[config.mk]
export PLATFORM = ihp-sg13g2
export DESIGN_NAME = popcount_stream_flat
export DESIGN_NICKNAME = d
export VERILOG_FILES = /design/src/rtl/popcount_stream_if.sv /design/src/rtl/popcount_stream.sv /design/src/flat_wrapper.sv
export SDC_FILE = /design/constraint.sdc
export NUM_CORES = 1
export LEC_CHECK = 0
export BUFFER_PORTS_ARGS = -buffer_cell sg13g2_buf_2
export CAP_MARGIN = 20
export CORE_ASPECT_RATIO = 1.2
export CORE_MARGIN = 25
export CORE_UTILIZATION = 52
export DETAILED_ROUTE_END_ITERATION = 10
export PLACE_DENSITY = 0.77
export RECOVER_POWER = 50
export SLEW_MARGIN = 20
export SYNTH_ARGS = -nofsm -noshare
export SYNTH_HDL_FRONTEND = slang
export SYNTH_SLANG_ARGS = --single-unit
[constraint.sdc]
create_clock -name clk -period 2.2 [get_ports clk]
set_input_delay 0.44 -clock clk [delete_from_list [all_inputs] [get_ports clk]]
set_output_delay 0.44 -clock clk [all_outputs]
set_load 0.03 [all_outputs]
[src/rtl/popcount_stream_if.sv]
// Stream bundle for popcount_stream.
// Carries the word-in handshake (with its data and mode) and the result-out handshake.
// "slave" is the counter's view. "master" is the view of whatever feeds words and takes results.
interface popcount_stream_if #(
    parameter int WIDTH = 32
);
    localparam int CW = $clog2(WIDTH + 1);

    logic             in_valid;
    logic             in_ready;
    logic [WIDTH-1:0] in_data;
    logic             mode;
    logic             out_valid;
    logic             out_ready;
    logic [CW-1:0]    out_count;

    modport slave (
        input  in_valid,
        input  in_data,
        input  mode,
        input  out_ready,
        output in_ready,
        output out_valid,
        output out_count
    );

    modport master (
        output in_valid,
        output in_data,
        output mode,
        output out_ready,
        input  in_ready,
        input  out_valid,
        input  out_count
    );
endinterface

[src/rtl/popcount_stream.sv]
// Streaming population counter.
// An accepted word is counted CHUNK bits per clock. The result is then offered on a
// valid/ready output. Every delivered count feeds a saturating running total.
// mode=1 counts zeros: the word is inverted when it is captured.
module popcount_stream #(
    parameter int WIDTH = 32,
    parameter int CHUNK = 8,
    parameter int ACC_W = 16
) (
    input  logic               clk,
    input  logic               rst_n,
    popcount_stream_if.slave   strm,
    input  logic               acc_clr,
    output logic [ACC_W-1:0]   acc_total,
    output logic               acc_sat,
    output logic               busy
);
    localparam int NCH = WIDTH / CHUNK;
    localparam int CW  = $clog2(WIDTH + 1);
    localparam int PW  = $clog2(CHUNK + 1);
    localparam int IW  = (NCH > 1) ? $clog2(NCH) : 1;
    // The sum is one bit wider than the accumulator, so the clamp can see the overflow.
    // It also never truncates a count that is wider than the accumulator.
    localparam int SW  = ((CW > ACC_W) ? CW : ACC_W) + 1;
    localparam logic [ACC_W-1:0] ACC_MAX = {ACC_W{1'b1}};

    typedef enum logic [1:0] {
        S_IDLE  = 2'd0,
        S_COUNT = 2'd1,
        S_DONE  = 2'd2
    } state_t;

    state_t           state_q;
    logic [WIDTH-1:0] data_q;
    logic [IW-1:0]    idx_q;
    logic [CW-1:0]    part_q;
    logic [CW-1:0]    count_q;
    logic [ACC_W-1:0] acc_q;
    logic             sat_q;

    logic [CHUNK-1:0] chunk_w [NCH];
    logic [CHUNK-1:0] cur_chunk;
    logic [PW-1:0]    chunk_pop;
    logic [CW-1:0]    part_d;
    logic [IW-1:0]    idx_d;
    logic [ACC_W-1:0] acc_d;
    logic             sat_d;
    logic [ACC_W-1:0] acc_base;
    logic [SW-1:0]    acc_sum;
    logic             in_hs;
    logic             out_hs;

    // Split the captured word into its chunks. Chunk 0 is the least significant one.
    for (genvar gi = 0; gi < NCH; gi++) begin : g_chunk
        assign chunk_w[gi] = data_q[gi*CHUNK +: CHUNK];
    end

    assign strm.in_ready  = (state_q == S_IDLE);
    assign strm.out_valid = (state_q == S_DONE);
    assign strm.out_count = count_q;
    assign acc_total      = acc_q;
    assign acc_sat        = sat_q;
    assign busy           = (state_q != S_IDLE);

    assign in_hs  = strm.in_valid && (state_q == S_IDLE);
    assign out_hs = strm.out_ready && (state_q == S_DONE);

    // Select the current chunk, count its ones and form the next partial sum and index.
    always_comb begin
        cur_chunk = '0;
        for (int i = 0; i < NCH; i++) begin
            if (idx_q == IW'(i)) begin
                cur_chunk = chunk_w[i];
            end
        end
        chunk_pop = '0;
        for (int i = 0; i < CHUNK; i++) begin
            chunk_pop = chunk_pop + PW'(cur_chunk[i]);
        end
        part_d = part_q + CW'(chunk_pop);
        idx_d  = (idx_q == IW'(NCH - 1)) ? '0 : idx_q + 1'b1;
    end

    // Accumulator next state. A clear that arrives with a handshake empties the total first,
    // then the delivered count is added and the sum is clamped.
    always_comb begin
        acc_d    = acc_q;
        sat_d    = sat_q;
        acc_base = acc_clr ? '0 : acc_q;
        acc_sum  = SW'(acc_base) + SW'(count_q);
        if (out_hs) begin
            if (acc_sum > SW'(ACC_MAX)) begin
                acc_d = ACC_MAX;
                sat_d = 1'b1;
            end else begin
                acc_d = acc_sum[ACC_W-1:0];
                sat_d = acc_clr ? 1'b0 : sat_q;
            end
        end else if (acc_clr) begin
            acc_d = '0;
            sat_d = 1'b0;
        end
    end

    // Control FSM: capture a word, count it chunk by chunk, then hold the result until it is taken.
    always_ff @(posedge clk or negedge rst_n) begin
        if (!rst_n) begin
            state_q <= S_IDLE;
            data_q  <= '0;
            idx_q   <= '0;
            part_q  <= '0;
            count_q <= '0;
        end else begin
            case (state_q)
                S_IDLE: begin
                    if (in_hs) begin
                        data_q  <= strm.mode ? ~strm.in_data : strm.in_data;
                        part_q  <= '0;
                        idx_q   <= '0;
                        state_q <= S_COUNT;
                    end
                end
                S_COUNT: begin
                    part_q <= part_d;
                    idx_q  <= idx_d;
                    if (idx_q == IW'(NCH - 1)) begin
                        count_q <= part_d;
                        state_q <= S_DONE;
                    end
                end
                S_DONE: begin
                    if (out_hs) begin
                        state_q <= S_IDLE;
                    end
                end
                default: state_q <= S_IDLE;
            endcase
        end
    end

    // Running total of delivered counts with a sticky saturation flag.
    always_ff @(posedge clk or negedge rst_n) begin
        if (!rst_n) begin
            acc_q <= '0;
            sat_q <= 1'b0;
        end else begin
            acc_q <= acc_d;
            sat_q <= sat_d;
        end
    end
endmodule
[src/flat_wrapper.sv]
// flat-port wrapper written by rule: the top's interface ports become plain ports
module popcount_stream_flat 
#(
    parameter int WIDTH = 32,
    parameter int CHUNK = 8,
    parameter int ACC_W = 16
)
  (clk, rst_n, acc_clr, acc_total, acc_sat, busy, strm_in_valid, strm_in_data, strm_mode, strm_out_ready, strm_in_ready, strm_out_valid, strm_out_count);
  popcount_stream_if #(.WIDTH(WIDTH)) strm_i ();
  input  logic clk;
  input  logic rst_n;
  input  logic acc_clr;
  output logic [ACC_W-1:0] acc_total;
  output logic acc_sat;
  output logic busy;
  input wire logic [$bits(strm_i.in_valid)-1:0] strm_in_valid;
  input wire logic [$bits(strm_i.in_data)-1:0] strm_in_data;
  input wire logic [$bits(strm_i.mode)-1:0] strm_mode;
  input wire logic [$bits(strm_i.out_ready)-1:0] strm_out_ready;
  output wire logic [$bits(strm_i.in_ready)-1:0] strm_in_ready;
  output wire logic [$bits(strm_i.out_valid)-1:0] strm_out_valid;
  output wire logic [$bits(strm_i.out_count)-1:0] strm_out_count;
  assign strm_i.in_valid = strm_in_valid;
  assign strm_i.in_data = strm_in_data;
  assign strm_i.mode = strm_mode;
  assign strm_i.out_ready = strm_out_ready;
  assign strm_in_ready = strm_i.in_ready;
  assign strm_out_valid = strm_i.out_valid;
  assign strm_out_count = strm_i.out_count;
  popcount_stream #(.WIDTH(WIDTH), .CHUNK(CHUNK), .ACC_W(ACC_W)) u_core (.clk(clk), .rst_n(rst_n), .strm(strm_i), .acc_clr(acc_clr), .acc_total(acc_total), .acc_sat(acc_sat), .busy(busy));
endmodule
After elaboration in Yosys (flattened, before gate mapping)
Cells that the tools add are included.

storage, ports and cells
  bits in registers = 65
  logic and storage cells = 57

cells by class
  add/subtract/negate cells = 10
  magnitude comparators = 1
  equal/unequal tests = 8
  multiplexer cells = 20
  bitwise gates (word level) = 1
  reduce and logical (&&, ||, !) cells = 10

operators with widths
  kind                    number
  $mux W16                3
  $mux W32                1
  $mux W8                 4
  $not A32 Y32            1
  $add A4 B1 Y4           6
  $add A16 B6 Y17         1
  $gt A17 B16 Y1 const B  1
  $pmux W6 S2             1
  $mux W2                 5
  $add A6 B4 Y6           1
  $eq A2 B2 Y1 const B    3
  $mux W6                 1
  $ne A2 B1 Y1 const B    3
  $pmux W2 S3             1
  $reduce_and A2 Y1       3
  $eq A2 B1 Y1 const B    2
  $logic_not A2 Y1        2
  $pmux W2 S2             1
  $reduce_bool A2 Y1      2
  $mux W1                 3
  $reduce_and A3 Y1       1
  $add A1 B1 Y2           1
  $add A2 B1 Y2 const B   1
  $logic_and A1 B1 Y1     2

Longest topological paths before layout
Gate-level depths: netlist (run 1).

  depth after elaboration = 14
  depth in mapped cells = 16
  mapped depth without buffers = 11

Worst setup path before layout (run 1)
Ideal clock, no wire load.

  path type = register to register
  start point = reg u_core.idx_q[1]
  end point = reg u_core.part_q[5]
  setup time = 119 ps
  arrival = 1991 ps
  setup slack = 91 ps
  stages on the path, launching flop included = 15
  path buffers = 3
  cell sequence = dfrbpq_1 buf_8 mux4_1 xnor2_1 xnor2_1 xnor2_1 buf_8 nand4_1 a21o_1 a22oi_1 buf_2 a21o_2 nand4_1 mux2_1 a21o_1

between the ends
  word-level cells in the longest chain between the ends = 14

RTL lines
  what                        RTL line                RTL
  start, declared             popcount_stream.sv:35   logic [IW-1:0] idx_q;
  start signal, assigned      popcount_stream.sv:125  idx_q <= idx_d;
  $logic_not A2 Y1            popcount_stream.sv:72   if (idx_q == IW'(i)) begin
  $mux W8 (3 in a row)        popcount_stream.sv:72
  $mux W8 *                   popcount_stream.sv:72
  $add A1 B1 Y2               popcount_stream.sv:78   chunk_pop = chunk_pop + PW'(cur_chunk[i]);
  $add A4 B1 Y4 (5 in a row)  popcount_stream.sv:78
  $add A4 B1 Y4 *             popcount_stream.sv:78
  $add A6 B4 Y6 *             popcount_stream.sv:80   part_d = part_q + CW'(chunk_pop);
  $pmux W6 S2 *               popcount_stream.sv:114  case (state_q)
  end signal, assigned        popcount_stream.sv:124  part_q <= part_d;
  end, declared               popcount_stream.sv:36   logic [CW-1:0] part_q;

Every way passes the cells marked *; elsewhere a longest branch is shown, timed or not.
A chain may end at the register's enable or synchronous reset.

Worst setup path after layout (run 1)
  start point = reg u_core.idx_q[0]
  end point = reg u_core.count_q[5], in the netlist u_core.strm.out_count[5]

between the ends
  word-level cells in the longest chain between the ends = 13

RTL lines
  what                        RTL line                RTL
  $logic_not A2 Y1            popcount_stream.sv:72
  $mux W8 (4 in a row)        popcount_stream.sv:72
  $add A1 B1 Y2               popcount_stream.sv:78
  $add A4 B1 Y4 (6 in a row)  popcount_stream.sv:78
  $add A6 B4 Y6               popcount_stream.sv:80
  end signal, assigned        popcount_stream.sv:127  count_q <= part_d;
  end, declared               popcount_stream.sv:37   logic [CW-1:0] count_q;

Several ways; a longest one is shown, not always the timed one.

==> results of run 1 <==
[power breakdown]
group | switching (mW) | internal (mW) | total [mW]
Clock | 0.358 | 0.569 | 0.927
Combinational | 1.98 | 1.84 | 3.82
Sequential | 0.206 | 2.21 | 2.41
[critical path: stages (launching register included)]
cell	delay (ns)
dfrbpq_2	0.20
buf_8	0.09
buf_1	0.08
mux4_1	0.14
buf_1	0.08
xnor2_1	0.10
xnor2_1	0.13
xnor2_1	0.17
buf_2	0.12
a21o_1	0.11
a21o_1	0.11
a22oi_1	0.18
a21o_2	0.18
nand4_1	0.16
buf_1	0.11
xor2_1	0.10
o21ai_1	0.08
[layer usage]
layer	vias up	share of wire [%]
Metal2	1709	54
Metal5	-	0
Metal1	1961	-
Metal3	157	40
Metal4	0	5.9
[layout make-up]
| type | count | area share, % |
|---|---|---|
| inverter | 24 | 1.48 |
| sequential | 65 | 36.0 |
| clock buffer | 17 | 4.43 |
| multi-input combinational | 347 | 42.5 |
| clock inverter | 15 | 0.922 |
| timing repair buffer | 151 | 14.7 |
[path summary, 6_finish.rpt]
kind / cells past startpoint / endpoint / from
min reg2reg: 2 / u_core.data_q[29]$_DFFE_PN0P_ / u_core.data_q[29]$_DFFE_PN0P_
min in group asynchronous: 1 / u_core.state_q[0]$_DFFE_PN0P_ / rst_n
max in group asynchronous: 4 / u_core.data_q[22]$_DFFE_PN0P_ / rst_n
max reg2reg: 16 / u_core.strm.out_count[5]$_DFFE_PN0P_ / u_core.idx_q[0]$_DFFE_PN0P_
max: 16 / u_core.strm.out_count[5]$_DFFE_PN0P_ / u_core.idx_q[0]$_DFFE_PN0P_
min: 2 / u_core.state_q[1]$_DFFE_PN0P_ / strm_out_ready
[registers in the layout, summed over array words and instances, names as in the netlist]
signal and count:
u_core.idx_q 2, u_core.strm.out_count 6, u_core.part_q 6, u_core.acc_sat 1
u_core.state_q 2, u_core.acc_total 16, u_core.data_q 32
[cell usage after synthesis]
cell type	n	area share [%]
nor3_1	11	1.3
buf_2	8	0.97
and3_1	1	0.17
buf_4	1	0.19
buf_16	1	0.61
dfrbpq_1	65	43
and2_1	9	1.1
or4_1	2	0.39
nor2_1	17	1.7
nand2_1	70	6.8
a21o_2	1	0.19
nand2b_1	1	0.12
xor2_1	4	0.78
a21o_1	11	1.9
o21ai_1	64	7.8
and4_1	1	0.19
inv_1	24	1.8
or2_1	10	1.2
xnor2_1	51	9.9
nor4_1	4	0.58
nand3_1	23	2.8
nor2b_1	6	0.73
a221oi_1	6	1.2
nand4_1	9	1.3
a21oi_1	21	2.6
mux2_1	5	1.2
or3_1	2	0.34
nand3b_1	1	0.17
mux4_1	8	4.1
buf_1	26	2.5
a21oi_2	1	0.19
a22oi_1	8	1.2
buf_8	4	1.3
[cells in the final DEF, fill, tap and decap left out, drive strengths merged, types with 5 or more instances in the layout]
cell / instances
mux4: 8
dfrbpq: 65
or2: 10
o21ai: 64
nand2: 70
nand4: 9
buf: 168
mux2: 5
a221oi: 6
a21o: 12
nor2: 17
nor3: 11
and2: 9
xnor2: 51
a22oi: 8
a21oi: 22
nor2b: 6
nand3: 23
inv: 39
[cell families after synthesis]
family	count (synthesis)	synth area share [%]
muxes	13	5.31
buffers and inverters	64	7.33
DFF	65	42.7
AOI/OAI and AO/OA	112	15.0
xor gates and xnor gates	55	10.7
and+or+nand+nor	167	18.9
[metrics by stage]
step | TNS (ns) | setup WS (ns) | power, mW
2_1_floorplan | 0 | 0.0905 | 5.18
3_3_place_gp | -0.00454 | -0.00454 | 5.49
3_5_place_dp | -0.433 | -0.132 | 5.62
4_1_cts | -0.00656 | -0.00656 | 6.86
5_1_grt | -1.12 | -0.194 | 7.63
6_report | -0.105 | -0.0453 | 7.16
[timing repair]
item	in CTS	in global routing
resized for setup	11	10
hold buffers	0	0
pin swaps	11	9
setup buffers	13	14
endpoints found under the hold margin	0	0
endpoints found under the setup margin	5	21
==> impl_metrics.py, run 1 <==
metrics = {
    "finish": {
        "multi_input_comb_area_um2": 3760,
        "antenna_cells": 0,
        "post-route-util_pct": 63.5,
        "drive_gt1_share_pct": 17.6,
        "syn2layout_area_growth_pct": 18.9,
        "fillCellCount": 716,
        "final_area_um2": 8850,
        "nNetsFinal": 644,
        "layout.cells.non_filler": 619,
        "regArea_um2": 3190,
    },
    "drt": {
        "routed_via_density": 6.18,
        "first_pass_iters": 4,
        "routed-wl-metal3_um": 5740,
        "wl_per_cell_um": 23.4,
        "ant_nets": 0,
        "metal4_length_um": 851,
        "vias": 3827,
        "drt_iter0_markers": 239,
        "wl_metal2_um": 7890,
        "remaining_drc_errors": 0,
        "wl_um": 14500,
    },
    "power_and_ir_drop": {
        "p_per_area_nw_per_um2": 809,
        "peakVddDrop_uv": 20000,
        "p_leak_nw": 373,
    },
    "global_routing": {
        "use_metal4_pct": 0.355,
        "metal2_usage_pct": 18.5,
        "grt_pass1_wl_um": 22800,
        "grt_max_degree": 17,
        "grt_util_all_layers_pct": 6.80,
        "use_metal3_pct": 9.40,
        "grt_pass1_vias": 3601,
        "antenna_found_initial": 0,
        "overflow": 0,
        "top_usage_layer": "Metal2",
    },
    "timing": {
        "maxSlewViolCount": 0,
        "finalHoldViolCount": 0,
        "period_share_pct": 102,
        "max-slew-margin-rel_pct": 86.6,
        "max_slew.worst_pin.slew_ns": 0.337,
        "fanout_violations": 1,
        "worst_slack_ns": -0.0453,
        "clock.fmax_mhz": 445,
        "rsz0062_at_grt": "yes",
        "fin_worst_skew_ns": 0.0120,
        "period_needed_ns": 2.25,
        "hold_slack_ns": 0.255,
        "setup_violations": 6,
    },
    "synth": {
        "synth.avg_cell_area_um2": 15.7,
        "synth.yosys.warnings": 1,
        "synthCells": 476,
        "synth_area_um2": 7450,
        "syn_nets": 514,
        "ys_ff_latch": 65,
        "ys_types": 33,
        "ys_seq_area_share_pct": 42.7,
    },
    "worst_setup_path": {
        "crit_path_start_kind": "flip-flop",
        "reg2reg_slack_ns": -0.05,
        "required_ns": 2.42,
        "critPathMaxFanout": 6,
        "arrival_ns": 2.46,
        "end_kind": "flip-flop",
        "critPathKind": "reg2reg",
    },
    "clock_network": {
        "clk_path_buf_depth": 2,
        "cts_made_buffers": 17,
        "path_clk_slew_ns": 0.03,
        "clk_latency_ns": 0.34,
        "cts_root_buffer": "buf_4",
        "cts_sinks": 65,
        "cts_tree": "done",
        "cts.htree.levels": 4,
    },
    "placement": {
        "hpwl_um": 11200,
        "gp_congestion": 0.499,
        "numPlacedInstances": 560,
        "place.port_buffers": 63,
        "post_dp_cell_area_um2": 8080,
    },
    "worst_hold_path": {
        "hold_path.class": "in2reg",
    },
    "floorplan": {
        "rows": 34,
        "core-area_um2": 13900,
        "initial_utilization_pct": 53.4,
        "die_area_um2": 28800,
        "die_w_um": 159,
        "ios": 64,
        "die_h_um": 181,
        "nWellTaps": 0,
    },
    "run": {
        "maxCapViolCount": 0,
    },
    "status": {
        "violations": "max-fanout violations, negative setup slack",
        "status": "finished with violations",
    },
}
Power figures use the tool's default switching activity.
==> run 2, diff against run 1 <==
Settings changed: ABC_AREA set to 1, CORE_MARGIN 25 to not set.
==> run 2 against run 1 <==
The flow still finishes with violations (max-fanout violations, negative setup slack); clock power down 1%; worst setup slack worse by 0.014 ns; first-iteration DRC count down 34%; largest power group unchanged; highest routed layer unchanged.
==> impl_metrics.py, run 2 <==
metrics = {
    "status": {
        "status": "finished with violations",
        "violations": "max-fanout violations, negative setup slack",
    },
    "timing": {
        "maxSlewViolCount": 0,
        "period_needed_ns": 2.26,
        "setup_violations": 6,
        "finalHoldViolCount": 0,
        "rsz0062_at_grt": "yes",
        "max-slew-margin-rel_pct": 89.8,
        "period_share_pct": 103,
        "worst_slack_ns": -0.0591,
        "fanout_violations": 1,
        "max_slew.worst_pin.slew_ns": 0.255,
        "fin_worst_skew_ns": 0.00798,
        "clock.fmax_mhz": 443,
        "hold_slack_ns": 0.292,
    },
    "finish": {
        "top_register": "u_core.data_q",
        "fillCellCount": 619,
        "final_area_um2": 8060,
        "syn2layout_area_growth_pct": 19.6,
        "final_common_cell": "nand2_1",
        "drive_gt1_share_pct": 20.0,
        "antenna_cells": 0,
        "final_cell_mix": "67 x nand2_1, 65 x buf_2, 64 x inv_1",
        "nNetsFinal": 611,
        "largest_reg_flops": 32,
        "post-route-util_pct": 64.5,
    },
    "worst_setup_path": {
        "critPathMaxFanout": 7,
        "reg2reg_slack_ns": -0.06,
        "rr_startpoint": "u_core.idx_q[0]$_DFFE_PN0P_",
        "required_ns": 2.41,
        "end_kind": "flip-flop",
        "rr_worst_depth": 21,
        "r2r_end": "u_core.part_q[5]$_DFFE_PN0P_",
        "critPathKind": "reg2reg",
        "arrival_ns": 2.47,
        "crit_path_start_kind": "flip-flop",
    },
    "placement": {
        "place.port_buffers": 63,
        "gp_congestion": 0.489,
        "hpwl_um": 9410,
        "post_dp_cell_area_um2": 7460,
    },
    "floorplan": {
        "initial_utilization_pct": 54.0,
        "die_w_um": 139,
        "die_h_um": 160,
        "core-area_um2": 12500,
        "die_area_um2": 22200,
        "ios": 64,
        "nWellTaps": 0,
        "rows": 32,
    },
    "synth": {
        "synth_area_leaders": "dfrbpq_1 47%, xnor2_1 7.5%, nand2_1 7.4%",
        "synthCells": 456,
        "ys_ff_latch": 65,
        "synth.avg_cell_area_um2": 14.8,
        "synth_area_um2": 6740,
        "synth_top_cell_by_area": "dfrbpq_1",
        "synth_ff_type": "dfrbpq_1",
        "ys_seq_area_share_pct": 47.3,
        "synth_most_common_cell": "nand2_1",
        "synth_top_cell_area_share_pct": 47.3,
        "ys_types": 26,
        "ys_top_cells_by_count": "69 x nand2_1, 65 x dfrbpq_1, 50 x inv_1, 47 x nor2_1, 35 x xnor2_1",
        "syn_nets": 494,
        "synth.yosys.warnings": 1,
    },
    "global_routing": {
        "grt_max_degree": 17,
        "grt_pass1_vias": 3176,
        "grt_pass1_wl_um": 18900,
        "overflow": 0,
        "antenna_found_initial": 0,
        "grt_util_all_layers_pct": 7.52,
    },
    "drt": {
        "first_pass_iters": 4,
        "wl_um": 11900,
        "drt_iter0_markers": 158,
        "routed_via_density": 5.57,
        "ant_nets": 0,
        "wl_per_cell_um": 20.3,
        "vias": 3265,
        "remaining_drc_errors": 0,
    },
    "clock_network": {
        "cts_sinks": 65,
        "clk_path_buf_depth": 2,
        "cts_made_buffers": 17,
        "cts.htree.levels": 4,
        "path_clk_slew_ns": 0.03,
        "clk_latency_ns": 0.34,
        "ctsHoldBuffers": 0,
        "cts_tree": "done",
        "cts_root_buffer": "buf_4",
    },
    "power_and_ir_drop": {
        "seqPwrFrac_pct": 40.2,
        "p_int_mw": 3.85,
        "switching_share_pct": 36.1,
        "p_leak_nw": 329,
        "p_comb_share_pct": 44.6,
        "switching_power_mw": 2.17,
        "power_frac_clock_pct": 15.2,
        "p_per_area_nw_per_um2": 747,
        "peakVddDrop_uv": 7650,
    },
    "worst_hold_path": {
        "hold_path_end": "u_core.acc_sat$_DFF_PN0_",
        "min_from": "u_core.acc_sat$_DFF_PN0_",
        "hold_path.class": "reg2reg",
        "min_path_cells": 2,
    },
    "run": {
        "maxCapViolCount": 0,
    },
}
-- run 2: cell types whose count changed in the layout (fill, tap and decap cells not counted), moves of 10 or more --
cell and change:
nor2_1 +31, o21ai_1 -31, buf_1 -26, inv_1 +25, xnor2_1 -16, a21oi_1 +13
nand2_2 +12, xor2_1 +12, a21o_1 -11, or2_1 -10
-- run 2: layer usage --
| layer | vias up | global-route usage, % | routed length [um] | share of wire (%) |
|---|---|---|---|---|
| Metal2 | 1412 | 20.1 | 6530 | 55 |
| Metal5 | - | 0 | 0 | 0 |
| Metal1 | 1770 | - | - | - |
| Metal3 | 83 | 10.9 | 4910 | 41 |
| Metal4 | 0 | 0.208 | 478 | 4.0 |
-- run 2: how the worst max path moves through the flow --
stage                                start                                   end  slack, ns  cells past startpoint
2_1_floorplan                      acc_clr         u_core.acc_total[9]$_DFF_PN0_       0.16                     18
3_3_place_gp   u_core.idx_q[1]$_DFFE_PN0P_  u_core.strm.out_count[5]$_DFFE_PN0P_       0.06                     22
3_5_place_dp   u_core.idx_q[1]$_DFFE_PN0P_          u_core.part_q[5]$_DFFE_PN0P_      -0.04                     20
4_1_cts        u_core.idx_q[1]$_DFFE_PN0P_          u_core.part_q[4]$_DFFE_PN0P_       0.01                     22
5_1_grt        u_core.idx_q[0]$_DFFE_PN0P_          u_core.part_q[5]$_DFFE_PN0P_      -0.22                     22
6_report       u_core.idx_q[0]$_DFFE_PN0P_          u_core.part_q[5]$_DFFE_PN0P_      -0.06                     21
-- run 2: critical path: stages, from the launching register on --
cell and delay [ns]:
dfrbpq_2 0.25, buf_8 0.10, nand3_1 0.07, nand2_1 0.06, inv_1 0.04, nand2_2 0.03
nand2_2 0.08, nand3_1 0.08, nand3_1 0.14, nand3_1 0.11, nand3_1 0.13, nand3_1 0.09
a21oi_2 0.09, buf_2 0.09, o21ai_1 0.15, a21oi_2 0.10, o21ai_1 0.15, nand2_2 0.07
nand2_2 0.06, nand3_1 0.10, nand3_1 0.06, nand2_1 0.06
-- run 2: what timing repair did --
action,4_1_cts,5_1_grt
resized for setup,2,13
pin swaps,3,20
setup buffers,2,5
endpoints found under the setup margin,4,10
-- run 2: logic make-up after synthesis --
logic type	Yosys count	share of synthesized area, %
DFF	65	47.3
and+or+nand+nor	189	23.1
buffers and inverters	69	6.89
xor gates and xnor gates	51	11.0
AOI/OAI and AO/OA	82	11.7
-- run 2: stage by stage --
stage | TNS (ns) | cells | worst slack [ns] | total power, mW
finish | -0.179 | 586 | -0.0591 | 6.02
CTS | 0 | 581 | 0.00997 | 5.89
global placement | 0 | 547 | 0.0628 | 4.80
detailed placement | -0.0829 | 547 | -0.0414 | 4.91
floorplan | 0 | 456 | 0.156 | 4.36
global route | -1.27 | 586 | -0.218 | 6.44
-- run 2: power groups by stage --
stage / sequential (mW) / combinational (mW) / clock (mW)
global route: 2.46 / 2.99 / 0.991
floorplan: 2.41 / 1.94 / 0
CTS: 2.42 / 2.53 / 0.936
global placement: 2.42 / 2.39 / 0
finish: 2.42 / 2.69 / 0.917
detailed placement: 2.43 / 2.48 / 0
-- run 2: cell type report --
type,instances,area [um2],area share [%]
flip-flops and latches,65,3190,39.6
clock buffers,17,392,4.86
repair buffers,114,978,12.1
inverters,53,299,3.72
multi-input cells,322,3120,38.7
clock inverters,15,81.6,1.01
